<file path="src/rtl/ast_width_upsizer.sv">
// -----------------------------------------------------------------------------
// ast_width_upsizer
//
// Avalon-ST width up-converter. Packs N = DATA_OUT_W/DATA_IN_W narrow beats
// into one wide word, first beat in the MSBs. Channel, start/end-of-packet
// and empty are carried through. Malformed packets (missing sop or eop) are
// recovered from, and each violation raises a one-cycle err_o pulse.
//
// Ports
//   clk_i                clock
//   rst_i                asynchronous active-high reset
//   ast_data_i           narrow input beat
//   ast_startofpacket_i  first beat of a packet
//   ast_endofpacket_i    last beat of a packet
//   ast_valid_i          input beat valid
//   ast_empty_i          unused LSB bytes of the eop beat
//   ast_channel_i        packet channel, sampled on the sop beat only
//   ast_ready_o          block accepts a beat this cycle
//   ast_data_o           packed wide word
//   ast_startofpacket_o  first word of a packet
//   ast_endofpacket_o    last word of a packet
//   ast_valid_o          output word valid
//   ast_empty_o          unused LSB bytes of the output word
//   ast_channel_o        latched packet channel
//   ast_ready_i          sink accepts the word
//   err_o                one-cycle pulse on a protocol violation
// -----------------------------------------------------------------------------
module ast_width_upsizer #(
   parameter int DATA_IN_W   = 64,
   parameter int DATA_OUT_W  = 128,
   parameter int CHANNEL_W   = 10,
   parameter int EMPTY_IN_W  = (DATA_IN_W / 8 > 1)  ? $clog2(DATA_IN_W / 8)  : 1,
   parameter int EMPTY_OUT_W = (DATA_OUT_W / 8 > 1) ? $clog2(DATA_OUT_W / 8) : 1
) (
   input  logic                   clk_i,
   input  logic                   rst_i,
   input  logic [DATA_IN_W-1:0]   ast_data_i,
   input  logic                   ast_startofpacket_i,
   input  logic                   ast_endofpacket_i,
   input  logic                   ast_valid_i,
   input  logic [EMPTY_IN_W-1:0]  ast_empty_i,
   input  logic [CHANNEL_W-1:0]   ast_channel_i,
   output logic                   ast_ready_o,
   output logic [DATA_OUT_W-1:0]  ast_data_o,
   output logic                   ast_startofpacket_o,
   output logic                   ast_endofpacket_o,
   output logic                   ast_valid_o,
   output logic [EMPTY_OUT_W-1:0] ast_empty_o,
   output logic [CHANNEL_W-1:0]   ast_channel_o,
   input  logic                   ast_ready_i,
   output logic                   err_o
);

   localparam int N        = DATA_OUT_W / DATA_IN_W;
   localparam int BYTES_IN = DATA_IN_W / 8;
   localparam int CNT_W    = (N > 1) ? $clog2(N) : 1;
   localparam int PAD_W    = DATA_OUT_W - DATA_IN_W;
   localparam logic [CNT_W-1:0] LAST_SLOT = CNT_W'(N - 1);

   typedef enum logic {
      S_IDLE = 1'b0,
      S_PKT  = 1'b1
   } state_t;

   // packing state
   state_t                 state_q, state_d;
   logic [CNT_W-1:0]       cnt_q, cnt_d;
   logic [DATA_OUT_W-1:0]  acc_q, acc_d;
   logic [CHANNEL_W-1:0]   chan_q, chan_d;
   logic                   first_q, first_d;      // next emitted word is the packet's first
   // A sop+eop beat that arrives while a partial word is being flushed
   // completes a second word in the same cycle. It is parked in the
   // accumulator and emitted on the following free output cycle.
   logic                   pend_q, pend_d;
   logic [EMPTY_OUT_W-1:0] pend_empty_q, pend_empty_d;

   // output register
   logic [DATA_OUT_W-1:0]  data_q, data_d;
   logic                   sop_q, sop_d;
   logic                   eop_q, eop_d;
   logic                   valid_q, valid_d;
   logic [EMPTY_OUT_W-1:0] empty_q, empty_d;
   logic [CHANNEL_W-1:0]   chan_o_q, chan_o_d;
   logic                   err_q, err_d;

   logic                   out_free;
   logic                   beat_acc;
   logic [DATA_OUT_W-1:0]  merged;       // accumulator with the beat in slot cnt_q
   logic [DATA_OUT_W-1:0]  slot0_word;   // beat alone in slot 0, rest zero

   // combinational scratch for the next-state process
   logic                   start;
   logic                   flush;
   logic                   completes;
   logic                   first_sel;
   logic [CHANNEL_W-1:0]   chan_sel;
   logic [CNT_W-1:0]       idx;
   logic [DATA_OUT_W-1:0]  word;
   logic [EMPTY_OUT_W-1:0] eop_empty;
   logic [EMPTY_OUT_W-1:0] flush_empty;

   assign out_free    = ~valid_q | ast_ready_i;
   assign ast_ready_o = out_free & ~pend_q;
   assign beat_acc    = ast_valid_i & ast_ready_o;

   genvar gi;
   generate
      for (gi = 0; gi < N; gi++) begin : g_slot
         assign merged[DATA_OUT_W-1-gi*DATA_IN_W -: DATA_IN_W] =
            (cnt_q == CNT_W'(gi)) ? ast_data_i
                                  : acc_q[DATA_OUT_W-1-gi*DATA_IN_W -: DATA_IN_W];
      end
   endgenerate

   assign slot0_word = DATA_OUT_W'(ast_data_i) << PAD_W;

   always_comb begin
      state_d      = state_q;
      cnt_d        = cnt_q;
      acc_d        = acc_q;
      chan_d       = chan_q;
      first_d      = first_q;
      pend_d       = pend_q;
      pend_empty_d = pend_empty_q;
      data_d       = data_q;
      sop_d        = sop_q;
      eop_d        = eop_q;
      empty_d      = empty_q;
      chan_o_d     = chan_o_q;
      valid_d      = valid_q & ~ast_ready_i;
      err_d        = 1'b0;

      start       = ast_startofpacket_i;
      flush       = 1'b0;
      idx         = ast_startofpacket_i ? '0 : cnt_q;
      word        = ast_startofpacket_i ? slot0_word : merged;
      first_sel   = ast_startofpacket_i | first_q;
      chan_sel    = ast_startofpacket_i ? ast_channel_i : chan_q;
      completes   = ast_endofpacket_i | (idx == LAST_SLOT);
      eop_empty   = EMPTY_OUT_W'((N - 1 - int'(idx)) * BYTES_IN + int'(ast_empty_i));
      flush_empty = EMPTY_OUT_W'((N - int'(cnt_q)) * BYTES_IN);

      if (pend_q) begin
         if (out_free) begin
            data_d   = acc_q;
            sop_d    = 1'b1;
            eop_d    = 1'b1;
            empty_d  = pend_empty_q;
            chan_o_d = chan_q;
            valid_d  = 1'b1;
            acc_d    = '0;
            pend_d   = 1'b0;
         end
      end else if (beat_acc) begin
         if ((state_q == S_IDLE) && !ast_startofpacket_i) begin
            // stray beat outside a packet: dropped
            err_d = 1'b1;
         end else begin
            if (start && (state_q == S_PKT)) begin
               // previous packet never saw its eop
               err_d = 1'b1;
               flush = (cnt_q != '0);
            end

            if (flush) begin
               data_d   = acc_q;
               sop_d    = first_q;
               eop_d    = 1'b1;
               empty_d  = flush_empty;
               chan_o_d = chan_q;
               valid_d  = 1'b1;
            end

            chan_d = chan_sel;

            if (!completes) begin
               acc_d   = word;
               cnt_d   = idx + CNT_W'(1);
               first_d = first_sel;
               state_d = S_PKT;
            end else if (flush) begin
               // flush implies N >= 2 and idx == 0, so completion here
               // can only come from eop on the new sop beat
               acc_d        = word;
               pend_d       = 1'b1;
               pend_empty_d = eop_empty;
               cnt_d        = '0;
               first_d      = 1'b1;
               state_d      = S_IDLE;
            end else begin
               data_d   = word;
               sop_d    = first_sel;
               eop_d    = ast_endofpacket_i;
               empty_d  = ast_endofpacket_i ? eop_empty : '0;
               chan_o_d = chan_sel;
               valid_d  = 1'b1;
               acc_d    = '0;
               cnt_d    = '0;
               first_d  = ast_endofpacket_i;
               state_d  = ast_endofpacket_i ? S_IDLE : S_PKT;
            end
         end
      end
   end

   always_ff @(posedge clk_i or posedge rst_i) begin
      if (rst_i) begin
         state_q      <= S_IDLE;
         cnt_q        <= '0;
         acc_q        <= '0;
         chan_q       <= '0;
         first_q      <= 1'b0;
         pend_q       <= 1'b0;
         pend_empty_q <= '0;
         data_q       <= '0;
         sop_q        <= 1'b0;
         eop_q        <= 1'b0;
         valid_q      <= 1'b0;
         empty_q      <= '0;
         chan_o_q     <= '0;
         err_q        <= 1'b0;
      end else begin
         state_q      <= state_d;
         cnt_q        <= cnt_d;
         acc_q        <= acc_d;
         chan_q       <= chan_d;
         first_q      <= first_d;
         pend_q       <= pend_d;
         pend_empty_q <= pend_empty_d;
         data_q       <= data_d;
         sop_q        <= sop_d;
         eop_q        <= eop_d;
         valid_q      <= valid_d;
         empty_q      <= empty_d;
         chan_o_q     <= chan_o_d;
         err_q        <= err_d;
      end
   end

   assign ast_data_o          = data_q;
   assign ast_startofpacket_o = sop_q;
   assign ast_endofpacket_o   = eop_q;
   assign ast_valid_o         = valid_q;
   assign ast_empty_o         = empty_q;
   assign ast_channel_o       = chan_o_q;
   assign err_o               = err_q;

endmodule

</file>
<file path="config.mk">
export PLATFORM = asap7
export DESIGN_NAME = ast_width_upsizer
export DESIGN_NICKNAME = d
export VERILOG_FILES = /design/src/rtl/ast_width_upsizer.sv
export SDC_FILE = /design/constraint.sdc
export NUM_CORES = 1
export LEC_CHECK = 0
export BUFFER_PORTS_ARGS = -buffer_cell BUFx3_ASAP7_75t_R
export CORE_ASPECT_RATIO = 1.1
export CORE_MARGIN = 1.2
export CORE_UTILIZATION = 63
export CORNER = BC
export CTS_CLUSTER_SIZE = 40
export DETAILED_ROUTE_END_ITERATION = 10
export GPL_ROUTABILITY_DRIVEN = 0
export PLACE_DENSITY = 0.92
export SLEW_MARGIN = 30
export SYNTH_ARGS = -nofsm -noshare
export SYNTH_HDL_FRONTEND = slang
export SYNTH_SLANG_ARGS = --single-unit
</file>
<file path="constraint.sdc">
# times in ps, capacitances in fF
create_clock -name clk_i -period 1550 [get_ports clk_i]
set_clock_uncertainty 5 [all_clocks]
set_input_delay 155 -clock clk_i [delete_from_list [all_inputs] [get_ports clk_i]]
set_output_delay 155 -clock clk_i [all_outputs]
set_load 5 [all_outputs]
</file>
Yosys cells after proc, flatten, opt, wreduce, memory -nomap -nowiden --
Cells that the tools add are included.
Operators by class: $add $sub $neg 4, equal/unequal tests 2, muxes and demuxes 73, bitwise gates (word level) 11, reduce and logical (&&, ||, !) cells 7
Operators with widths (number):
- 128-bit two-way mux | 14
- 64-bit two-way mux | 2
- 10-bit two-way mux | 8
- 1-bit two-way mux | 41
- 4-bit two-way mux | 8
- 3-bit AND reduction | 2
- 1-bit NOT | 5
- 5-bit AND reduction | 1
- 4-bit adder | 1
- 1-bit bitwise AND | 3
- 1-bit bitwise OR | 3
- 1-bit logical AND | 2
- 2-bit by 1-bit != test with 1-bit output (second input constant) | 1
- 2-bit != test (second input constant) | 1
- 2-bit nonzero test | 1
- 1-bit subtractor (first input constant) | 2
- 1-bit adder (second input constant) | 1
- 1-bit zero test | 1
Storage, ports and cells: flip-flop bits (word level) 292, input port bits 83, output and inout bits 147, word-level logic and storage cells 111

Logic depth before layout (Yosys ltp) --
Gate-level depths: netlist (run 1).
depth after elaboration 12, gate-level depth with buffers 9, mapped depth without buffers 7

Worst setup path after synthesis (run 1) --
Ideal clock, no wire load.
path type input port to output port, from input port ast_ready_i, to output port ast_ready_o, data arrival time 201.9 ps, required time 1390.0 ps, setup slack 1188.1 ps, stages 3, buffers on the path 0, cells stage by stage NOR2x1 OR2x2 INVx2
On the way: cells in the longest elaborated chain, start to end 2
RTL lines:
- start, declared | RTL line 50 | input logic ast_ready_i,
- 1-bit bitwise OR | RTL line 102 | assign out_free = ~valid_q | ast_ready_i;
- 1-bit bitwise AND | RTL line 103 | assign ast_ready_o = out_free & ~pend_q;
- end, declared | RTL line 43 | output logic ast_ready_o,
No other way between the ends.

Worst setup path in the final report (run 1) --
from input port ast_startofpacket_i, to register data_q[11] (netlist: ast_data_o[11])
On the way: cells in the longest elaborated chain, start to end 11
RTL lines:
- start, declared | RTL line 38 | input logic ast_startofpacket_i,
- 1-bit logical AND | RTL line 159 | if (start && (state_q == S_PKT)) begin
- 1-bit two-way mux | RTL line 159
- 1-bit two-way mux | RTL line 155 | if ((state_q == S_IDLE) && !ast_startofpacket_i) begin
- 1-bit two-way mux | RTL line 154 | end else if (beat_acc) begin
- 1-bit two-way mux | RTL line 143 | if (pend_q) begin
- 128-bit two-way mux | RTL line 165 | if (flush) begin
- 128-bit two-way mux | RTL line 181 | end else if (flush) begin
- 128-bit two-way mux | RTL line 176 | if (!completes) begin
- 128-bit two-way mux | RTL line 155
- 128-bit two-way mux | RTL line 154
- 128-bit two-way mux | RTL line 143
- end signal, assigned | RTL line 230 | data_q <= data_d;
- end, declared | RTL line 78 | logic [DATA_OUT_W-1:0] data_q, data_d;
Several ways; a longest one is shown, not always the timed one. The select of a mux whose other input is x is not followed. A chain may end at the register's enable or synchronous reset.

==> flow_summary.json, run 1 <==
{
  "status": "finished clean",
  "critical_path_class": "primary input to flip-flop",
  "r2r_setup_slack_ps": 1071,
  "final_area_um2": 263,
  "cts.sinks": 292,
  "via_count": 16748,
  "first_global_vias": 15224,
  "finalSetupViolCount": 0,
  "crit_slowest_cell": "OA211x2",
  "crit_family": "buffers and inverters",
  "rsz0062_at_grt": "false",
  "placed_cell_area_um2": 253,
  "pin_count": 230,
  "crit_chain": "BUFx3, INVx2, AO21x1, AOI21x1, BUFx10, BUFx10, BUFx3, OA211x2, AOI21x1",
  "drv_slew": 0,
  "numCtsBuffers": 35,
  "die_w_um": 20.4,
  "routed_wl_mm": 5.10,
  "cp.buffers_inverters": 5,
  "portBuffers": 229,
  "num_antenna_cells": 0,
  "yosysUniqueCellTypes": 29,
  "grt_max_degree": 134,
  "core_area_um2": 349,
  "netlist.area_leader.share": 0.492,
  "clk_pin_slew_worst_paths_ps": 12,
  "max-vdd-ir-drop_v": 0.00131,
  "hold_buffers": 0,
  "wl_m2_mm": 1.57,
  "syn_area_um2": 225,
  "cts.htree.levels": 2,
  "post_cts_resized": 0,
  "insertion_delay_ps": 71,
  "synthTopCellsByArea": "DFFASRHQNx1 (49%), NAND2x1 (7.5%), OAI22x1 (6.5%), AO21x1 (6.2%), OA21x2 (5.2%)",
  "avgRoutedWirePerCell_um": 2.40,
  "synth_top_area_cell": "DFFASRHQNx1",
  "critPathLaunchType": "primary input",
  "p_leak_nw": 118,
  "drt-initial-drc-count": 498,
  "tns_ps": 0,
  "post-route-util": 0.756,
  "setup.worst_path.start": "ast_startofpacket_i",
  "timing.hold.ws_ps": 32.2,
  "min_from": "pend_empty_q[3]",
  "powerDensity_nw_per_um2": 4620,
  "ant_nets": 0,
  "max_slew_margin": 0.309,
  "post-route-period-util": 0.316,
  "grt_use_total": 0.133,
  "rows": 72,
  "hold_viol": 0,
  "worstPathRequired_ps": 1598,
  "worstMarginPinSlew_ps": 221,
  "start_util": 0.646,
  "nNetsFinal": 2042,
  "grt_pass1_wl_mm": 7.92,
  "m4_length_um": 735,
  "firstDrtPassIters": 4,
  "ys_ff_latch": 292,
  "viasPerCell": 7.87,
  "hold_class": "flip-flop to flip-flop",
  "cp.arrival_ps": 538,
  "syn_avg_cell_area_um2": 0.148,
  "overflow": 0,
  "final_cell_mix": "DFFASRHQNx1 (292), TIEHIx1 (292), BUFx3 (239)",
  "seq_area_frac_synth": 0.492,
  "cts_setup_buffers": 0,
  "yosysWarnings": 1,
  "r2r-start": "cnt_q",
  "area_growth_pct": 17.1,
  "dp_hpwl_mm": 3.26,
  "cts_tree": "built",
  "synthCells": 1520,
  "die_area_um2": 454,
  "fmaxAchievable_ghz": 2.04,
  "dieHeight_um": 22.2,
  "wl_m3_mm": 2.61,
  "clockRootBuffer": "BUFx4",
  "clockBufferDepth": 3,
  "cap_violations": 0,
  "drc": 0,
  "drive_above_1_share": 0.254,
  "max_stage_delay_ps": 74,
  "cp-end-kind": "flip-flop",
  "crit_path_max_fanout": 70,
  "min_period_ps": 490
}
-- cell usage after synthesis --
cell and n:
BUFx4f 3, AO221x1 29, NAND2x1 193, AND3x1 5, NOR2x2 1, OR3x1 37
AOI22x1 1, NOR2x1 77, AND2x4 2, TIEHIx1 1, OAI21x1 29, AO221x2 1
AO32x1 76, OA211x2 28, AOI21x1 32, OA21x2 114, AO21x1 159, AO22x1 4
INVx1 157, OR4x1 1, OR2x2 32, BUFx6f 10, DFFASRHQNx1 292, INVx2 3
AND2x2 4, XOR2x2 1, OAI22x1 101, BUFx3 33, BUFx2 94
-- power by group --
group / leakage, nW / internal [mW] / total, mW / switching, mW
logic: 78.3 / 0.236 / 0.546 / 0.310
registers: 32.1 / 0.356 / 0.425 / 0.0683
clock network: 7.64 / 0.145 / 0.245 / 0.0999
-- layer usage --
metal  part of all wire  track usage  up-vias
M6                    0            0        0
M2                 0.31        0.301     9230
M4                 0.14       0.0346      179
M5                0.036       0.0326        0
M3                 0.51        0.281     1508
M7                    0            0        -
M1                    -            -     5831
-- logic make-up (layout without fill, tap and decap cells) --
| family | count (synthesis) | after routing | synth area share |
|---|---|---|---|
| other | 1 | 292 | 0.000194 |
| and+or+nand+nor | 352 | 352 | 0.138 |
| buffers and inverters | 300 | 472 | 0.0826 |
| xor gates and xnor gates | 1 | 1 | 0.000713 |
| AOI/OAI and AO/OA | 574 | 574 | 0.287 |
| DFF | 292 | 292 | 0.492 |
-- state kept, by name, summed over array words and instances, names as in the netlist, 4 cells and up --
signal / cells
acc_q: 128
ast_channel_o: 10
ast_data_o: 128
ast_empty_o: 4
chan_q: 10
pend_empty_q: 4
-- final cells by class --
| cell class | count | area [µm²] |
|---|---|---|
| Inverter | 160 | 7.09 |
| Multi-Input combinational cell | 927 | 95.8 |
| Fill cell | 1633 | 85.0 |
| Clock buffer | 61 | 9.10 |
| Tie cell | 292 | 12.8 |
| Tap cell | 144 | 4.20 |
| Timing Repair Buffer | 251 | 23.8 |
| Sequential cell | 292 | 111 |
-- worst paths after layout --
check,end,cells past startpoint
min in group asynchronous,ast_data_o[65],2
worst max register to register,ast_data_o[100],7
worst max-delay path,ast_data_o[11],9
worst min-delay path,pend_empty_q[3],1
max in group asynchronous,ast_data_o[80],3
worst min register to register,pend_empty_q[3],1
-- metrics by stage --
stage,power (mW),instances,setup slack [ps]
6_report,1.22,2127,1060
5_1_grt,1.25,2127,1065
4_1_cts,1.21,2121,1063
3_5_place_dp,0.970,2060,993
3_3_place_gp,0.966,2056,999
2_1_floorplan,0.832,1811,833
Power figures use the tool's default switching activity.
==> inputs of run 2 (changes only) <==
--- a/config.mk
+++ b/config.mk
@@ -8,12 +8,12 @@
 export BUFFER_PORTS_ARGS = -buffer_cell BUFx3_ASAP7_75t_R
 export CORE_ASPECT_RATIO = 1.1
 export CORE_MARGIN = 1.2
-export CORE_UTILIZATION = 63
+export CORE_UTILIZATION = 53
 export CORNER = BC
 export CTS_CLUSTER_SIZE = 40
 export DETAILED_ROUTE_END_ITERATION = 10
 export GPL_ROUTABILITY_DRIVEN = 0
-export PLACE_DENSITY = 0.92
+export PLACE_DENSITY = 0.84
 export SLEW_MARGIN = 30
 export SYNTH_ARGS = -nofsm -noshare
 export SYNTH_HDL_FRONTEND = slang
==> constraint.sdc (replaced) <==
# times in ps, capacitances in fF
create_clock -name clk_i -period 440 [get_ports clk_i]
set_clock_uncertainty 5 [all_clocks]
set_input_delay 44 -clock clk_i [delete_from_list [all_inputs] [get_ports clk_i]]
set_output_delay 44 -clock clk_i [all_outputs]
set_load 5 [all_outputs]
==> run 2 against run 1 <==
Against the previous run:
- worst hold slack worse by 31 ps
- core utilization is 12 points lower
- critical path depth is 3 lower
- global-route usage is 1.6 points lower
- wire length is 3.2% higher
- clock-buffer cell count is 39 lower
- total power grew to 3.4 times the previous value
- die area is 17% higher
- register-to-register slack worse by 1000 ps
- first-iteration DRC count is 14% lower
- sequential share of layout area is 0.18 points lower
- clock power grew to 3.1 times the previous value
- critical endpoint is now ast_data_o[97]
- largest power group unchanged
==> flow_summary.json, run 2 (synthesized netlist as in run 1, its figures left out) <==
{
  "status": "finished clean",
  "drt-initial-drc-count": 428,
  "grt_pass1_wl_mm": 8.22,
  "numCtsBuffers": 16,
  "max_slew_margin": 0.349,
  "placed_cells": 2085,
  "max-vdd-ir-drop_v": 0.00579,
  "cp.arrival_ps": 434,
  "powerDensity_nw_per_um2": 15700,
  "drv_slew": 0,
  "worstMarginPinSlew_ps": 208,
  "tns_ps": 0,
  "hold_viol": 0,
  "r2r_setup_slack_ps": 57,
  "rows": 79,
  "cts_tree": "built",
  "combPwrFrac": 0.461,
  "first_global_vias": 15389,
  "post_cts_resized": 0,
  "critPathLaunchType": "flip-flop",
  "firstDrtPassIters": 4,
  "pin_count": 230,
  "clk_pin_slew_worst_paths_ps": 17,
  "start_util": 0.538,
  "worstPathRequired_ps": 491,
  "nNetsFinal": 2081,
  "avgRoutedWirePerCell_um": 2.43,
  "power_switching_mw": 1.69,
  "p_sw_frac": 0.407,
  "p_leak_nw": 118,
  "m4_length_um": 647,
  "dp_hpwl_mm": 3.47,
  "wl_m2_mm": 1.69,
  "clockRootBuffer": "BUFx8",
  "crit_path_max_fanout": 57,
  "cap_violations": 0,
  "grt_max_degree": 110,
  "final_area_um2": 265,
  "p_seq_frac": 0.357,
  "portBuffers": 229,
  "cts.htree.levels": 1,
  "clockPowerShare": 0.182,
  "clockBufferDepth": 3,
  "finalSetupViolCount": 0,
  "hold_class": "primary input to flip-flop",
  "routed_wl_mm": 5.26,
  "max_stage_delay_ps": 86,
  "cts.sinks": 292,
  "post-route-period-util": 0.870,
  "core_area_um2": 418,
  "internal_power_mw": 2.47,
  "die_area_um2": 529,
  "drc": 0,
  "grt_use_total": 0.116,
  "num_antenna_cells": 0,
  "power_mw": 4.16,
  "ant_nets": 0,
  "fill_cells": 2051,
  "fin_cells": 2165,
  "insertion_delay_ps": 65,
  "final_cell_mix": "DFFASRHQNx1 (292), TIEHIx1 (292), BUFx3 (250)",
  "min_period_ps": 383,
  "crit_slowest_cell": "DFFASRHQNx1",
  "crit_chain": "NOR2x2, AND2x4, OR3x4, BUFx3, AO21x1, AO32x1",
  "area_growth_pct": 17.6,
  "viasPerCell": 7.84,
  "via_count": 16966,
  "overflow": 0,
  "die_w_um": 22.0,
  "dieHeight_um": 24.0,
  "fmaxAchievable_ghz": 2.61,
  "drive_above_1_share": 0.263,
  "cp-end-kind": "flip-flop",
  "critical_path_class": "flip-flop to flip-flop",
  "placed_cell_area_um2": 254,
  "rsz0062_at_grt": "false",
  "wl_m3_mm": 2.76
}
[run 2: cell types whose count changed in the layout (fill, tap and decap cells not counted), sizes merged]
cell     change
BUF         +19
INV          +4
CKINVDC      +1
[run 2: path summary, 6_finish.rpt]
check / end / startpoint / cells past startpoint
min reg2reg: pend_empty_q[3] / pend_empty_q[3] / 1
max reg2reg: ast_data_o[97] / cnt_q / 6
max: ast_data_o[97] / cnt_q / 6
min: acc_q[69] / ast_data_i[5] / 4
max in group asynchronous: acc_q[76] / rst_i / 6
min in group asynchronous: ast_data_o[96] / rst_i / 4
[run 2: repair_timing]
item                                   4_1_cts  5_1_grt
endpoints found under the hold margin       72        9
setup buffers                                0        0
hold buffers                                43        9
[run 2: cell type report]
cell class,count,area (µm²),share of cell area
tie,292,12.8,0.0483
inverter,160,7.13,0.0269
tap,158,4.61,0.0174
clock inverter,5,0.671,0.00253
timing repair buffer,309,26.9,0.101
multi-input combinational,927,95.8,0.362
sequential,292,111,0.418
clock buffer,22,6.07,0.0229
[run 2: power by group through the flow]
stage	Sequential (mW)	Combinational (mW)	Clock [mW]
after floorplan	1.47	1.45	0
after global placement	1.50	1.88	0
after detailed placement	1.50	1.91	0
after CTS	1.49	1.92	0.757
after global routing	1.50	2.00	0.784
final	1.48	1.92	0.756
[run 2: stage by stage]
stage | util | setup WS [ps] | hold slack (ps)
finish | 0.633 | 57.4 | 1.23
CTS | 0.631 | 66.0 | 0.0249
floorplan | - | 116 | 30.2
global route | 0.633 | 48.1 | 0.0910
detailed placement | 0.607 | 70.8 | 32.0
global placement | 0.607 | 74.7 | 31.9
[run 2: per-layer routing]
metal,GRT usage,vias up,part of all wire
M5,0.0226,0,0.031
M3,0.253,1428,0.53
M6,0,0,0
M4,0.0226,165,0.12
M7,0,-,0
M2,0.268,9479,0.32
M1,-,5894,-
[run 2: critical path, delay by kind of cell, from the launching register on]
kind	cells	cell delay, ps
AO/OA/AOI/OAI	2	46
flip-flops	1	86
AND/OR/NAND/NOR	3	170
buffers and inverters	1	46
==> inputs of run 3 (changes only) <==
--- a/config.mk
+++ b/config.mk
@@ -13,6 +13,7 @@
 export CTS_CLUSTER_SIZE = 40
 export DETAILED_ROUTE_END_ITERATION = 10
 export GPL_ROUTABILITY_DRIVEN = 0
+export MAX_ROUTING_LAYER = M5
 export PLACE_DENSITY = 0.84
 export SLEW_MARGIN = 30
 export SYNTH_ARGS = -nofsm -noshare
==> run 3 against run 2 <==
Against the previous run:
- combinational power about the same
- largest cell class unchanged
- non-clock buffer count shrank 3
- worst setup slack worse by 1.4 ps
- sequential cell count unchanged
- clock-buffer cell count increased by 1
- critical path type unchanged
- global-route usage grew 3.5 points
- final cell count decreased by 0.18%
==> flow_summary.json, run 3 (synthesized netlist as in run 1, its figures left out) <==
{
  "overflow": 0,
  "powerDensity_nw_per_um2": 15700,
  "rsz0062_at_grt": "false",
  "finalSetupViolCount": 0,
  "avgRoutedWirePerCell_um": 2.43,
  "ff_latch_area_um2": 111,
  "cp-end-kind": "flip-flop",
  "drive_above_1_share": 0.261,
  "post_cts_resized": 0,
  "pin_count": 230,
  "nNetsFinal": 2078,
  "multi_input_area_um2": 95.8,
  "dp_hpwl_mm": 3.45,
  "dieHeight_um": 24.0,
  "place_ws_ps": 70.5,
  "routed_wl_mm": 5.25,
  "whs_path_depth": 3,
  "viasPerCell": 7.75,
  "crit_chain": "OR2x4, AND2x4, AO221x2, BUFx3, AO32x1",
  "r2r_setup_slack_ps": 56,
  "worstPathRequired_ps": 483,
  "hold_buffers": 39,
  "final_cell_mix": "DFFASRHQNx1 (292), TIEHIx1 (292), BUFx3 (250)",
  "area_growth_pct": 17.4,
  "cts.htree.levels": 1,
  "min_period_ps": 384,
  "hold_viol": 0,
  "portBuffers": 229,
  "clk_pin_slew_worst_paths_ps": 15,
  "grt_pass1_wl_mm": 8.18,
  "worstMarginPinSlew_ps": 212,
  "fmaxAchievable_ghz": 2.60,
  "tns_ps": 0,
  "status": "finished clean",
  "clockRootBuffer": "BUFx8",
  "insertion_delay_ps": 65,
  "ant_nets": 0,
  "crit_family": "compound AO/OA/AOI/OAI gates",
  "crit_path_max_fanout": 46,
  "m4_length_um": 603,
  "clockBufferDepth": 3,
  "drc": 0,
  "setup_slack_ps": 55.9,
  "num_antenna_cells": 0,
  "crit_slowest_cell": "DFFASRHQNx1",
  "rr_endpoint": "ast_data_o[121]",
  "numCtsBuffers": 16,
  "cts_tree": "built",
  "core_area_um2": 418,
  "grt_max_degree": 128,
  "hold_class": "primary input to flip-flop",
  "drv_slew": 0,
  "cts_setup_buffers": 0,
  "cp.arrival_ps": 427,
  "firstDrtPassIters": 4,
  "r2r_cells": 5,
  "cp.buffers_inverters": 1,
  "hold_end": "pend_empty_q[2]",
  "max_slew_margin": 0.337,
  "max-vdd-ir-drop_v": 0.00565,
  "drt-initial-drc-count": 403,
  "wl_m2_mm": 1.73,
  "cap_violations": 0,
  "post-route-period-util": 0.873,
  "p_leak_nw": 118,
  "wl_m3_mm": 2.76,
  "via_count": 16738,
  "fill_cells": 2023,
  "first_global_vias": 15205,
  "r2r-start": "cnt_q",
  "die_w_um": 22.0,
  "critical_path_class": "flip-flop to flip-flop",
  "start_util": 0.538,
  "grt_use_total": 0.152,
  "rows": 79,
  "cts.sinks": 292,
  "die_area_um2": 529,
  "critPathLaunchType": "flip-flop",
  "min_from": "ast_empty_i[2]",
  "max_stage_delay_ps": 86
}
run 3: worst min-delay path: cells and delay by family:
| kind | cells | cell delay, ps |
|---|---|---|
| AO/OA/AOI/OAI | 1 | 16 |
| buffers and inverters | 2 | 23 |
run 3: area by class of cell:
type / instances / area share
inverter: 160 / 0.0270
multi-input combinational: 927 / 0.363
timing repair buffer: 306 / 0.102
clock buffer: 23 / 0.0226
tap: 158 / 0.0174
clock inverter: 3 / 0.000938
tie: 292 / 0.0483
sequential: 292 / 0.419
run 3: how the worst max path moves through the flow:
stage | from | endpoint | slack (ps) | depth (start not counted)
after floorplan | rst_i | acc_q[0] | 116 | 1
after global placement | cnt_q | ast_data_o[99] | 74 | 6
after detailed placement | cnt_q | ast_data_o[99] | 70 | 6
after CTS | cnt_q | ast_data_o[119] | 67 | 5
after global routing | cnt_q | ast_data_o[121] | 47 | 5
final | cnt_q | ast_data_o[121] | 56 | 5
run 3: stage by stage:
step                      power [mW]  utilization  hold slack (ps)  instance area [µm²]  std cells
final                           4.14        0.632            0.583                  264       2161
after global routing            4.25        0.632            0.140                  264       2161
after CTS                       4.14        0.629           0.0154                  263       2151
after detailed placement        3.41        0.607             32.3                  254       2086
after global placement          3.38        0.607             32.2                  254       2086
after floorplan                 2.92            -             30.2                  238       1811
run 3: where the power goes:
group / leakage (nW) / internal (mW) / switching, mW
logic: 79.7 / 0.818 / 1.11
clock network: 6.05 / 0.382 / 0.348
registers: 32.1 / 1.25 / 0.234
total: 118 / 2.45 / 1.69
run 3: layer usage:
metal | vias up | global-route usage | share of wire
M2 | 9324 | 0.270 | 0.33
M4 | 168 | 0.0187 | 0.11
M6 | 0 | - | 0
M1 | 5887 | - | -
M5 | 0 | 0.0232 | 0.031
M3 | 1359 | 0.253 | 0.52
M7 | - | - | 0
